$ cat src/rtl/regfile_pkg.sv
// Shared sizing and types for the CPU data-path register file.
// Latency: n/a (declarations only).
// Backpressure: n/a.
package regfile_pkg;

    localparam int DATA_W   = 16;
    localparam int NUM_REGS = 16;
    localparam int ADDR_W   = 4;   // must equal $clog2(NUM_REGS)

    typedef logic [ADDR_W-1:0] reg_addr_t;
    typedef logic [DATA_W-1:0] reg_data_t;

endpackage

$ cat src/rtl/register_read_port.sv
// One combinational read port: NUM_REGS:1 mux over the storage array,
// plus an optional write-through bypass (REGISTER_BYPASS_EN).
// Latency: zero cycles (purely combinational). Backpressure: none.
//
// Ports:
//   regs       full storage array, flattened (word i at regs[i])
//   addr       read index
//   data       selected word (or bypassed write data when enabled)
//   rst_n, write, write_addr, write_data
//              write-port view, present only when REGISTER_BYPASS_EN is defined
module register_read_port
    import regfile_pkg::*;
(
    input  logic [NUM_REGS-1:0][DATA_W-1:0] regs,
    input  reg_addr_t                       addr,
`ifdef REGISTER_BYPASS_EN
    input  logic                            rst_n,
    input  logic                            write,
    input  reg_addr_t                       write_addr,
    input  reg_data_t                       write_data,
`endif
    output reg_data_t                       data
);

    reg_data_t stored;

    assign stored = regs[addr];

`ifdef REGISTER_BYPASS_EN
    // A pending write to the addressed word is forwarded before the edge;
    // a reset cycle discards the write, so it must not be forwarded either.
    logic bypass_hit;

    assign bypass_hit = rst_n && write && (write_addr == addr);
    assign data       = bypass_hit ? write_data : stored;
`else
    assign data = stored;
`endif

endmodule

$ cat src/rtl/register.sv
// Register file: 16 x 16-bit words, one synchronous write port, two
// independent combinational read ports (A/B) feeding the ALU operand buses.
// Latency: write visible on reads right after the clk edge; reads are
// combinational. Backpressure: none, a write is accepted every cycle.
//
// Ports:
//   clk           rising-edge clock for all state
//   rst_n         synchronous active-low reset, clears every word, beats write
//   write         write enable
//   WriteAddress  destination index
//   WriteData     data to store
//   ReadAddrA/B   read indices for ports A and B
//   DataOutputA/B contents of the selected words
//
// Build option: define REGISTER_BYPASS_EN for write-through bypass on both
// read ports (the pending write data appears on a matching port before the
// edge). Left undefined, read ports show stored contents only.
module register
    import regfile_pkg::*;
(
    input  logic      clk,
    input  logic      rst_n,
    input  logic      write,
    input  reg_addr_t WriteAddress,
    input  reg_data_t WriteData,
    input  reg_addr_t ReadAddrA,
    input  reg_addr_t ReadAddrB,
    output reg_data_t DataOutputA,
    output reg_data_t DataOutputB
);

    logic [NUM_REGS-1:0][DATA_W-1:0] regs;
    logic [NUM_REGS-1:0]             word_en;

    // One-hot decode: each word compares its own index, so an unknown
    // address can only ever enable words that match, never corrupt others.
    always_comb begin
        word_en = '0;
        for (int i = 0; i < NUM_REGS; i++) begin
            word_en[i] = write && (WriteAddress == reg_addr_t'(i));
        end
    end

    always_ff @(posedge clk) begin
        if (!rst_n) begin
            regs <= '0;
        end else begin
            for (int i = 0; i < NUM_REGS; i++) begin
                if (word_en[i]) begin
                    regs[i] <= WriteData;
                end
            end
        end
    end

    register_read_port u_port_a (
        .regs       (regs),
        .addr       (ReadAddrA),
`ifdef REGISTER_BYPASS_EN
        .rst_n      (rst_n),
        .write      (write),
        .write_addr (WriteAddress),
        .write_data (WriteData),
`endif
        .data       (DataOutputA)
    );

    register_read_port u_port_b (
        .regs       (regs),
        .addr       (ReadAddrB),
`ifdef REGISTER_BYPASS_EN
        .rst_n      (rst_n),
        .write      (write),
        .write_addr (WriteAddress),
        .write_data (WriteData),
`endif
        .data       (DataOutputB)
    );

endmodule

$ cat config.mk
export PLATFORM = ihp-sg13g2
export DESIGN_NAME = register
export DESIGN_NICKNAME = d
export VERILOG_FILES = /design/src/rtl/regfile_pkg.sv /design/src/rtl/register_read_port.sv /design/src/rtl/register.sv
export SDC_FILE = /design/constraint.sdc
export NUM_CORES = 1
export LEC_CHECK = 0
export ABC_AREA = 1
export BUFFER_PORTS_ARGS = -buffer_cell sg13g2_buf_2
export CORE_UTILIZATION = 60
export DETAILED_ROUTE_END_ITERATION = 6
export GPL_TIMING_DRIVEN = 0
export MAX_ROUTING_LAYER = Metal4
export PLACE_DENSITY = 0.8
export SETUP_SLACK_MARGIN = 0.1
export SYNTH_ARGS = -nofsm -noshare
export SYNTH_HDL_FRONTEND = slang
export SYNTH_SLANG_ARGS = --single-unit
$ cat constraint.sdc
create_clock -name clk -period 1.95 [get_ports clk]
set_clock_uncertainty 0.05 [all_clocks]
set_input_delay 0.39 -clock clk [delete_from_list [all_inputs] [get_ports clk]]
set_output_delay 0.39 -clock clk [all_outputs]
set_load 0.02 [all_outputs]
==> flow_summary.toml, run 1 <==
[run_status]
status = "finished with violations"
violations = "design-rule violations, negative setup slack"

[run]
maxCapViolCount = 0

[drt]
vias_per_cell = 7.26
vias = 20932
finalWirelength_mm = 123
drc = 4
drt_iter0_drc = 3701
antenna_left = 0
wl_metal2_mm = 42.2
post_drt_wl_per_cell_um = 42.6
route.metal4.wl_mm = 23.5
wl_metal3_mm = 57.2
first_pass_iters = 7

[setup_path]
cp.required_ns = 1.51
critPathTopFamily = "buffers and inverters"
start_kind = "input port"
cp_max_fo = 8
cpMostUsedCell = "buf_2"
crit_path_end = "DataOutputB[11]"
r2r_setup_slack_ns = 1.34
rr_startpoint = "regs[193]"
r2r-end = "regs[193]"
critical_path_class = "in -> out"
reg2regPathDepth = 2
cp_cell_sequence = "buf_2 -> inv_2 -> buf_2 -> buf_2 -> nand3_1 -> nand2_2 -> buf_8"
crit_slowest_cell = "nand3_1"
cp-startpoint = "ReadAddrB[3]"
critical_path_depth = 7
path_buf_inv = 5
endpoint_kind = "primary output"
cp_data_arrival_time_ns = 1.52
critPathMaxStageDelay_ns = 0.24

[sta]
drv_fanout = 0
fmax_mhz = 511
drv_slew = 0
setup_viol = 2
tns_ns = -0.0128
tightest_slew_ns = 0.579
worst_slew_margin_rel = 0.769
setup_ws_ns = -0.00679
grt_setup_unrepaired = "true"
final.min_clock_period_ns = 1.96
fin_crit_sh = 1.00
hold_violations = 0

[synth]
synthCells = 2330
seq_area_frac_synth = 0.405
ys_seq_elements = 256
yosysMostFrequentCell = "nand2_1"
yosys-top-cells-area = "dfrbpq_1 40%, nand2_1 14%, nand3_1 12%, a21oi_1 7.5%, o21ai_1 7.5%"
synth_area_sq_mm = 0.0310
yosysUniqueCellTypes = 19
ys.flop_type = "dfrbpq_1"
synth_common_cells = "605 x nand2_1, 404 x nand3_1, 259 x inv_1"
avgSynthCellArea_sq_um = 13.3
synth_area_leader_cell = "dfrbpq_1"
yosys.area.top_type_share = 0.405
yosys_warnings = 1

[final_layout]
nets = 2918
drive_gt1_frac = 0.155
antennaDiodeCount = 0
area_delta_synth_final_pct = 27.9
fillCellCount = 2062
largest-register = "regs"
final_cell_count_no_fill = 2885
top_regs = "regs x256"
fin_area_sq_mm = 0.0396
largest_reg_flops = 256

[floorplan]
fp.coreArea_sq_mm = 0.0506
fp.dieH_um = 262
taps = 0
rows = 59
die_area_sq_mm = 0.0688
pin_count = 63
start_util = 0.612
fp.dieW_um = 262

[clock_network]
clk_path_buf_depth = 3
hold_buffers = 0
cts_root_buf = "buf_8"
numCtsBuffers = 41
cts.htree.levels = 3
clkLatencyLatePin_ns = 0.31
path_clk_slew_ns = 0.02
cts.sinks = 256
cts_tree = "done"

[global_routing]
grt_max_degree = 9
grt_pass1_wl_mm = 165
track_usage = 0.307
gr-total-overflow = 0
antenna_found_initial = 0
grt_pass1_vias = 18624

[min_path]
hold_path_class = "reg -> reg"
min_path_cells = 2

[placed_design]
gp_congestion = 0.674
hpwl_mm = 91.4
dpl.cell_count = 2813
io_buffer_count = 36
placed_area_sq_mm = 0.0346

[power_and_ir_drop]
p_leak_nw = 1050
powerDensity_mw_per_mm2 = 348
ir_drop_v = 0.0258
==> metal layers <==
metal	global-route usage	vias to the layer above	share of wire
Metal1	-	8605	-
Metal2	0.482	9386	0.34
Metal3	0.380	2941	0.47
Metal4	0.0403	0	0.19
Metal5	-	-	0
==> timing repair <==
| item | 4_1_cts | 5_1_grt |
|---|---|---|
| setup buffers | 18 | 13 |
| pin swaps | 55 | 88 |
| endpoints found under the setup margin | 32 | 32 |
| gates resized for setup | 326 | 105 |
==> per-stage QoR <==
step	util	power, mW	hold slack, ns	worst slack (ns)
finish	0.783	13.8	0.252	-0.00679
global route	0.783	13.9	0.266	0.00133
CTS	0.762	13.4	0.250	0.0862
detailed placement	0.683	8.90	0.241	-0.815
global placement	0.655	8.74	0.237	-0.0901
floorplan	-	8.25	0.225	0.488
==> worst min-delay path: cells and delay by family (launching register included) <==
kind / cells / cell delay [ns]
compound gates: 1 / 0.05
buf+inv: 1 / 0.04
flops: 1 / 0.18
==> area by class of cell <==
| cell class | count | area (sq um) | share of cell area |
|---|---|---|---|
| Tie cell | 256 | 1860 | 0.0469 |
| Buffer | 233 | 4490 | 0.113 |
| Timing Repair Buffer | 259 | 4230 | 0.107 |
| Sequential cell | 256 | 12500 | 0.316 |
| Clock buffer | 41 | 1660 | 0.0420 |
| Inverter | 268 | 1520 | 0.0384 |
| Multi-Input combinational cell | 1572 | 13300 | 0.337 |
==> kinds of logic (layout without fill, tap and decap cells) <==
| kind of cell | count (synthesis) | after routing | share of synthesized area |
|---|---|---|---|
| simple gates | 1060 | 1060 | 0.274 |
| compound gates | 512 | 512 | 0.150 |
| buf+inv | 501 | 801 | 0.171 |
| flops | 256 | 256 | 0.405 |
| other cells | 1 | 256 | 0.000234 |
==> power by group <==
group	switching, mW	internal (mW)	total, mW
logic	1.28	0.836	2.12
clock network	1.67	2.72	4.39
registers	0.0372	7.26	7.29
==> worst min-delay path by stage <==
stage | from | to | slack [ns]
final | regs[168] | regs[168] | 0.25
after global routing | regs[101] | regs[101] | 0.27
after CTS | regs[168] | regs[168] | 0.25
after detailed placement | regs[44] | regs[44] | 0.24
after global placement | regs[216] | regs[216] | 0.24
after floorplan | regs[46] | regs[46] | 0.22
==> cells in the final DEF, fill, tap and decap left out <==
cell	count
a21oi_1	256
buf_1	165
buf_16	95
buf_2	71
buf_4	59
buf_8	143
dfrbpq_1	256
inv_1	256
inv_2	7
inv_4	2
inv_8	3
nand2_1	556
nand2_2	53
nand3_1	404
nor2_1	33
nor2_2	8
nor2b_2	2
nor3_2	4
o21ai_1	256
tiehi	256
Power figures use the tool's default switching activity.
==> run 2: changes to the inputs <==
--- a/config.mk
+++ b/config.mk
@@ -5,7 +5,6 @@
 export SDC_FILE = /design/constraint.sdc
 export NUM_CORES = 1
 export LEC_CHECK = 0
-export ABC_AREA = 1
 export BUFFER_PORTS_ARGS = -buffer_cell sg13g2_buf_2
 export CORE_UTILIZATION = 60
 export DETAILED_ROUTE_END_ITERATION = 6
==> flow_summary.toml, run 2 <==
[sta]
grt_setup_unrepaired = "true"
worst_slew_margin_rel = 0.848
hold_violations = 0
tns_ns = 0
tightest_slew_ns = 0.381
drv_fanout = 0
fmax_mhz = 542
setup_ws_ns = 0.104
final.min_clock_period_ns = 1.85
setup_viol = 0
fin_crit_sh = 0.947
drv_slew = 0

[final_layout]
fin_util = 0.758
drive_gt1_frac = 0.175
final_common_cell = "and2_1"
area_delta_synth_final_pct = 23.2
largest_reg_flops = 256
nets = 1662
largest-register = "regs"
top_regs = "regs x256"
final_cell_count_no_fill = 1629
antennaDiodeCount = 0
final_cell_mix = "258 x and2_1, 256 x dfrbpq_1, 256 x tiehi, 240 x mux2_1, 128 x mux4_1"

[drt]
first_pass_iters = 5
wl_metal3_mm = 32.3
vias_per_cell = 6.92
drt_iter0_drc = 1028
post_drt_wl_per_cell_um = 44.9
antenna_left = 0
finalWirelength_mm = 73.1
vias = 11279
drc = 0
wl_metal2_mm = 35.9
route.metal4.wl_mm = 4.87

[setup_path]
cp_data_arrival_time_ns = 1.41
cp_cell_sequence = "buf_16 -> buf_16 -> buf_16 -> buf_1 -> buf_8 -> buf_16 -> mux4_1 -> a22oi_1 -> nand2_2 -> buf_8"
crit_slowest_cell = "a22oi_1"
cp.required_ns = 1.51
r2r-end = "regs[180]"
cp_max_fo = 8
critPathMaxStageDelay_ns = 0.20
rr_startpoint = "regs[180]"
critical_path_class = "in -> out"
cp-startpoint = "ReadAddrA[2]"
reg2regPathDepth = 2
endpoint_kind = "primary output"
cpMostUsedCell = "buf_16"
r2r_setup_slack_ns = 1.32
start_kind = "input port"
crit_path_end = "DataOutputA[5]"

[global_routing]
grt_pass1_vias = 11255
track_usage = 0.204
grt_pass1_wl_mm = 101
gr-total-overflow = 0
antenna_found_initial = 0
grt_max_degree = 9

[floorplan]
start_util = 0.615
taps = 0
fp.dieW_um = 252
pin_count = 63
fp.dieH_um = 252
die_area_sq_mm = 0.0634
fp.coreArea_sq_mm = 0.0458
rows = 56

[clock_network]
cts.sinks = 256
numCtsBuffers = 41
path_clk_slew_ns = 0.03
clk_path_buf_depth = 3
cts.htree.levels = 3
cts_root_buf = "buf_8"
cts_tree = "done"
hold_buffers = 0
clkLatencyLatePin_ns = 0.29

[synth]
synth_area_leader_cell = "dfrbpq_1"
synthCells = 1172
yosys.area.top_type_share = 0.445
yosysUniqueCellTypes = 23
ys_seq_elements = 256
yosys-top-cells-area = "dfrbpq_1 44%, mux4_1 17%, mux2_1 15%, and2_1 8.3%, buf_8 2.9%"
yosysMostFrequentCell = "and2_1"
ys.flop_type = "dfrbpq_1"
synth_area_sq_mm = 0.0282
avgSynthCellArea_sq_um = 24.1
yosys_warnings = 1
synth_common_cells = "258 x and2_1, 256 x dfrbpq_1, 240 x mux2_1, 128 x mux4_1, 64 x a22oi_1"
seq_area_frac_synth = 0.445

[run]
maxCapViolCount = 0

[placed_design]
hpwl_mm = 55.4
dpl.cell_count = 1560
io_buffer_count = 37
dp_slack_ns = -0.861
gp_congestion = 0.627

[run_status]
status = "finished, final reports clean"

[power_and_ir_drop]
p_leak_nw = 1020
ir_drop_v = 0.00901
finalPower_mw = 12.8
powerDensity_mw_per_mm2 = 369

[min_path]
hold_path_class = "in -> reg"
[run 2: cell types whose count changed in the layout (fill, tap and decap cells not counted), sizes merged, moves of 3 or more]
| cell | before | now |
|---|---|---|
| buf | 533 | 350 |
| a22oi | 0 | 64 |
| mux4 | 0 | 128 |
| nand3 | 404 | 1 |
| nand2b | 0 | 3 |
| nand2 | 609 | 33 |
| nor2 | 41 | 11 |
| o21ai | 256 | 0 |
| and2 | 0 | 258 |
| mux2 | 0 | 256 |
| a21oi | 256 | 0 |
| inv | 268 | 0 |
[run 2: final cells by class]
cell class / instances / area, sq um
multi-input combinational: 767 / 13200
sequential: 256 / 12500
fill: 1683 / 11100
buffer: 148 / 3070
timing repair buffer: 161 / 2390
tie: 256 / 1860
clock buffer: 41 / 1660
[run 2: through the flow]
step	hold slack, ns	area [sq um]
6_report	0.349	34700
3_3_place_gp	0.336	30400
4_1_cts	0.322	34000
3_5_place_dp	0.340	31100
2_1_floorplan	0.326	30000
5_1_grt	0.323	34700
[run 2: timing repair]
action,CTS,global route
setup buffers,16,12
endpoints found under the setup margin,32,28
pin swaps,22,36
resized for setup,157,52
[run 2: layer usage]
metal	GRT usage	part of all wire	vias to the layer above
Metal5	-	0	-
Metal4	0.0140	0.067	0
Metal3	0.238	0.44	585
Metal2	0.352	0.49	5448
Metal1	-	-	5246
[run 2: critical path, delay by kind of cell]
family | cells | cell delay, ns
buffers and inverters | 7 | 0.55
and+or+nand+nor | 1 | 0.12
muxes | 1 | 0.14
AOI/OAI and AO/OA | 1 | 0.20
[run 2: cells by family after synthesis]
| kind of cell | synth area share |
|---|---|
| flops | 0.445 |
| simple gates | 0.103 |
| buf+inv | 0.0886 |
| mux | 0.339 |
| other cells | 0.000257 |
| compound gates | 0.0246 |
[run 2: how the worst min path moves through the flow]
stage	from	end	slack, ns	cells after the start
after floorplan	regs[107]	regs[107]	0.33	2
after global placement	regs[188]	regs[188]	0.34	2
after detailed placement	regs[54]	regs[54]	0.34	2
after CTS	WriteData[7]	regs[199]	0.32	3
after global routing	WriteData[3]	regs[195]	0.32	3
final	WriteData[7]	regs[23]	0.35	3
[run 2: report_power, final]
group / total (mW) / switching [mW] / internal (mW)
Clock: 4.32 / 1.60 / 2.72
Combinational: 1.27 / 0.578 / 0.687
Sequential: 7.23 / 0.0333 / 7.20
Total: 12.8 / 2.21 / 10.6
==> run 3: changes to the inputs <==
--- a/config.mk
+++ b/config.mk
@@ -6,11 +6,13 @@
 export NUM_CORES = 1
 export LEC_CHECK = 0
 export BUFFER_PORTS_ARGS = -buffer_cell sg13g2_buf_2
-export CORE_UTILIZATION = 60
+export CELL_PAD_IN_SITES_DETAIL_PLACEMENT = 1
+export CELL_PAD_IN_SITES_GLOBAL_PLACEMENT = 1
+export CORE_UTILIZATION = 58
 export DETAILED_ROUTE_END_ITERATION = 6
 export GPL_TIMING_DRIVEN = 0
 export MAX_ROUTING_LAYER = Metal4
-export PLACE_DENSITY = 0.8
+export PLACE_DENSITY_LB_ADDON = 0.1
 export SETUP_SLACK_MARGIN = 0.1
 export SYNTH_ARGS = -nofsm -noshare
 export SYNTH_HDL_FRONTEND = slang
==> flow_summary.toml, run 3 (same netlist as run 2, synthesis figures left out) <==
[clock_network]
clk_path_buf_depth = 3
cts.htree.levels = 3
clkLatencyLatePin_ns = 0.31
numCtsBuffers = 41
path_clk_slew_ns = 0.02
cts_root_buf = "buf_8"
cts.sinks = 256
cts_tree = "done"

[min_path]
whs_endpoint = "regs[216]"
hold_path_class = "reg -> reg"
worstHoldStart = "regs[216]"
min_path_cells = 2

[global_routing]
grtUsagemetal4 = 0.0352
grt_pass1_vias = 12329
antenna_found_initial = 0
busiest_layer = "Metal2"
grt_use_metal2 = 0.424
track_usage = 0.239
grt_max_degree = 9
grt_pass1_wl_mm = 120
grtUsagemetal3 = 0.254
gr-total-overflow = 0

[final_layout]
top_regs = "regs x256"
largest-register = "regs"
drive_gt1_frac = 0.177
final_cell_mix = "258 x and2_1, 256 x dfrbpq_1, 256 x tiehi, 240 x mux2_1, 128 x mux4_1"
fin_util = 0.742
antennaDiodeCount = 0
final_cell_count_no_fill = 1643
area_delta_synth_final_pct = 24.7
nets = 1676
largest_reg_flops = 256
final_common_cell = "and2_1"
fillCellCount = 2378

[sta]
tightest_slew_ns = 0.440
drv_slew = 0
setup_ws_ns = 0.0648
setup_viol = 0
drv_fanout = 0
hold_violations = 0
fin_crit_sh = 0.967
tns_ns = 0
timing.hold.ws_ns = 0.349
final.min_clock_period_ns = 1.89
worst_slew_margin_rel = 0.824
fmax_mhz = 530
grt_setup_unrepaired = "true"

[power_and_ir_drop]
p_leak_nw = 912
powerDensity_mw_per_mm2 = 372
ir_drop_v = 0.0120

[floorplan]
pin_count = 63
fp.dieW_um = 255
die_area_sq_mm = 0.0653
rows = 57
fp.dieH_um = 255
taps = 0
start_util = 0.595
fp.coreArea_sq_mm = 0.0474

[setup_path]
critPathMaxStageDelay_ns = 0.22
crit_slowest_cell = "mux4_1"
r2r_setup_slack_ns = 1.25
cpMostUsedCell = "buf_16"
critical_path_class = "in -> out"
cp_max_fo = 8
start_kind = "input port"
r2r-end = "regs[205]"
cp_data_arrival_time_ns = 1.45
cp_cell_sequence = "buf_16 -> buf_16 -> buf_16 -> buf_16 -> buf_16 -> buf_16 -> mux4_1 -> a22oi_1 -> nand2_2 -> buf_8"
path_buf_inv = 7
endpoint_kind = "primary output"
critPathTopFamily = "buffers and inverters"
rr_startpoint = "regs[205]"
reg2regPathDepth = 2
cp.required_ns = 1.51

[placed_design]
io_buffer_count = 37
hpwl_mm = 61.1
dpl.cell_count = 1560
dp_slack_ns = -0.913
gp_congestion = 0.613

[drt]
vias = 12868
first_pass_iters = 6
antenna_left = 0
vias_per_cell = 7.83
post_drt_wl_per_cell_um = 57.2
drc = 0
finalWirelength_mm = 94.0
drt_iter0_drc = 1566

[run]
maxCapViolCount = 0

[run_status]
status = "finished, final reports clean"
## run 3: worst max path at each step
stage,start,end,depth (start not counted)
final,ReadAddrB[0],DataOutputB[4],10
after global routing,ReadAddrB[0],DataOutputB[4],10
after CTS,ReadAddrA[0],DataOutputA[3],9
after detailed placement,ReadAddrA[0],DataOutputA[3],9
after global placement,ReadAddrB[2],DataOutputB[11],6
after floorplan,ReadAddrA[0],DataOutputA[12],6
## run 3: metrics by stage
stage	instance area, sq um	power [mW]
finish	35200	13.1
global route	35200	13.2
CTS	34300	12.7
detailed placement	31100	8.37
global placement	30400	8.25
floorplan	30000	8.03
## run 3: where the power goes
group | switching [mW] | internal, mW | total [mW]
registers | 0.0397 | 7.20 | 7.24
logic | 0.660 | 0.721 | 1.38
clock network | 1.72 | 2.72 | 4.45
## run 3: final cells by class
cell class              count  area (sq um)  area share
repair buffers            175          2700      0.0769
plain buffers             148          3190      0.0907
flip-flops and latches    256         12500       0.357
multi-input cells         767         13200       0.376
clock buffers              41          1660      0.0473
tie cells                 256          1860      0.0528
## run 3: what timing repair did
item                       in CTS  in global routing
hold buffers                    0                  0
resized for setup             181                 56
pin swaps                      24                 45
setup buffers                  18                 24
setup endpoints to repair      32                 29
## run 3: layer usage
layer / up-vias / wire (um)
Metal1: 5275 / -
Metal2: 6486 / 43400
Metal3: 1107 / 38000
Metal4: 0 / 12500
Metal5: - / 0
## run 3: tightest hold or removal path, delay by kind of cell (launching register included)
kind | cells | cell delay (ns)
simple gates | 1 | 0.07
flops | 1 | 0.18
mux | 1 | 0.11
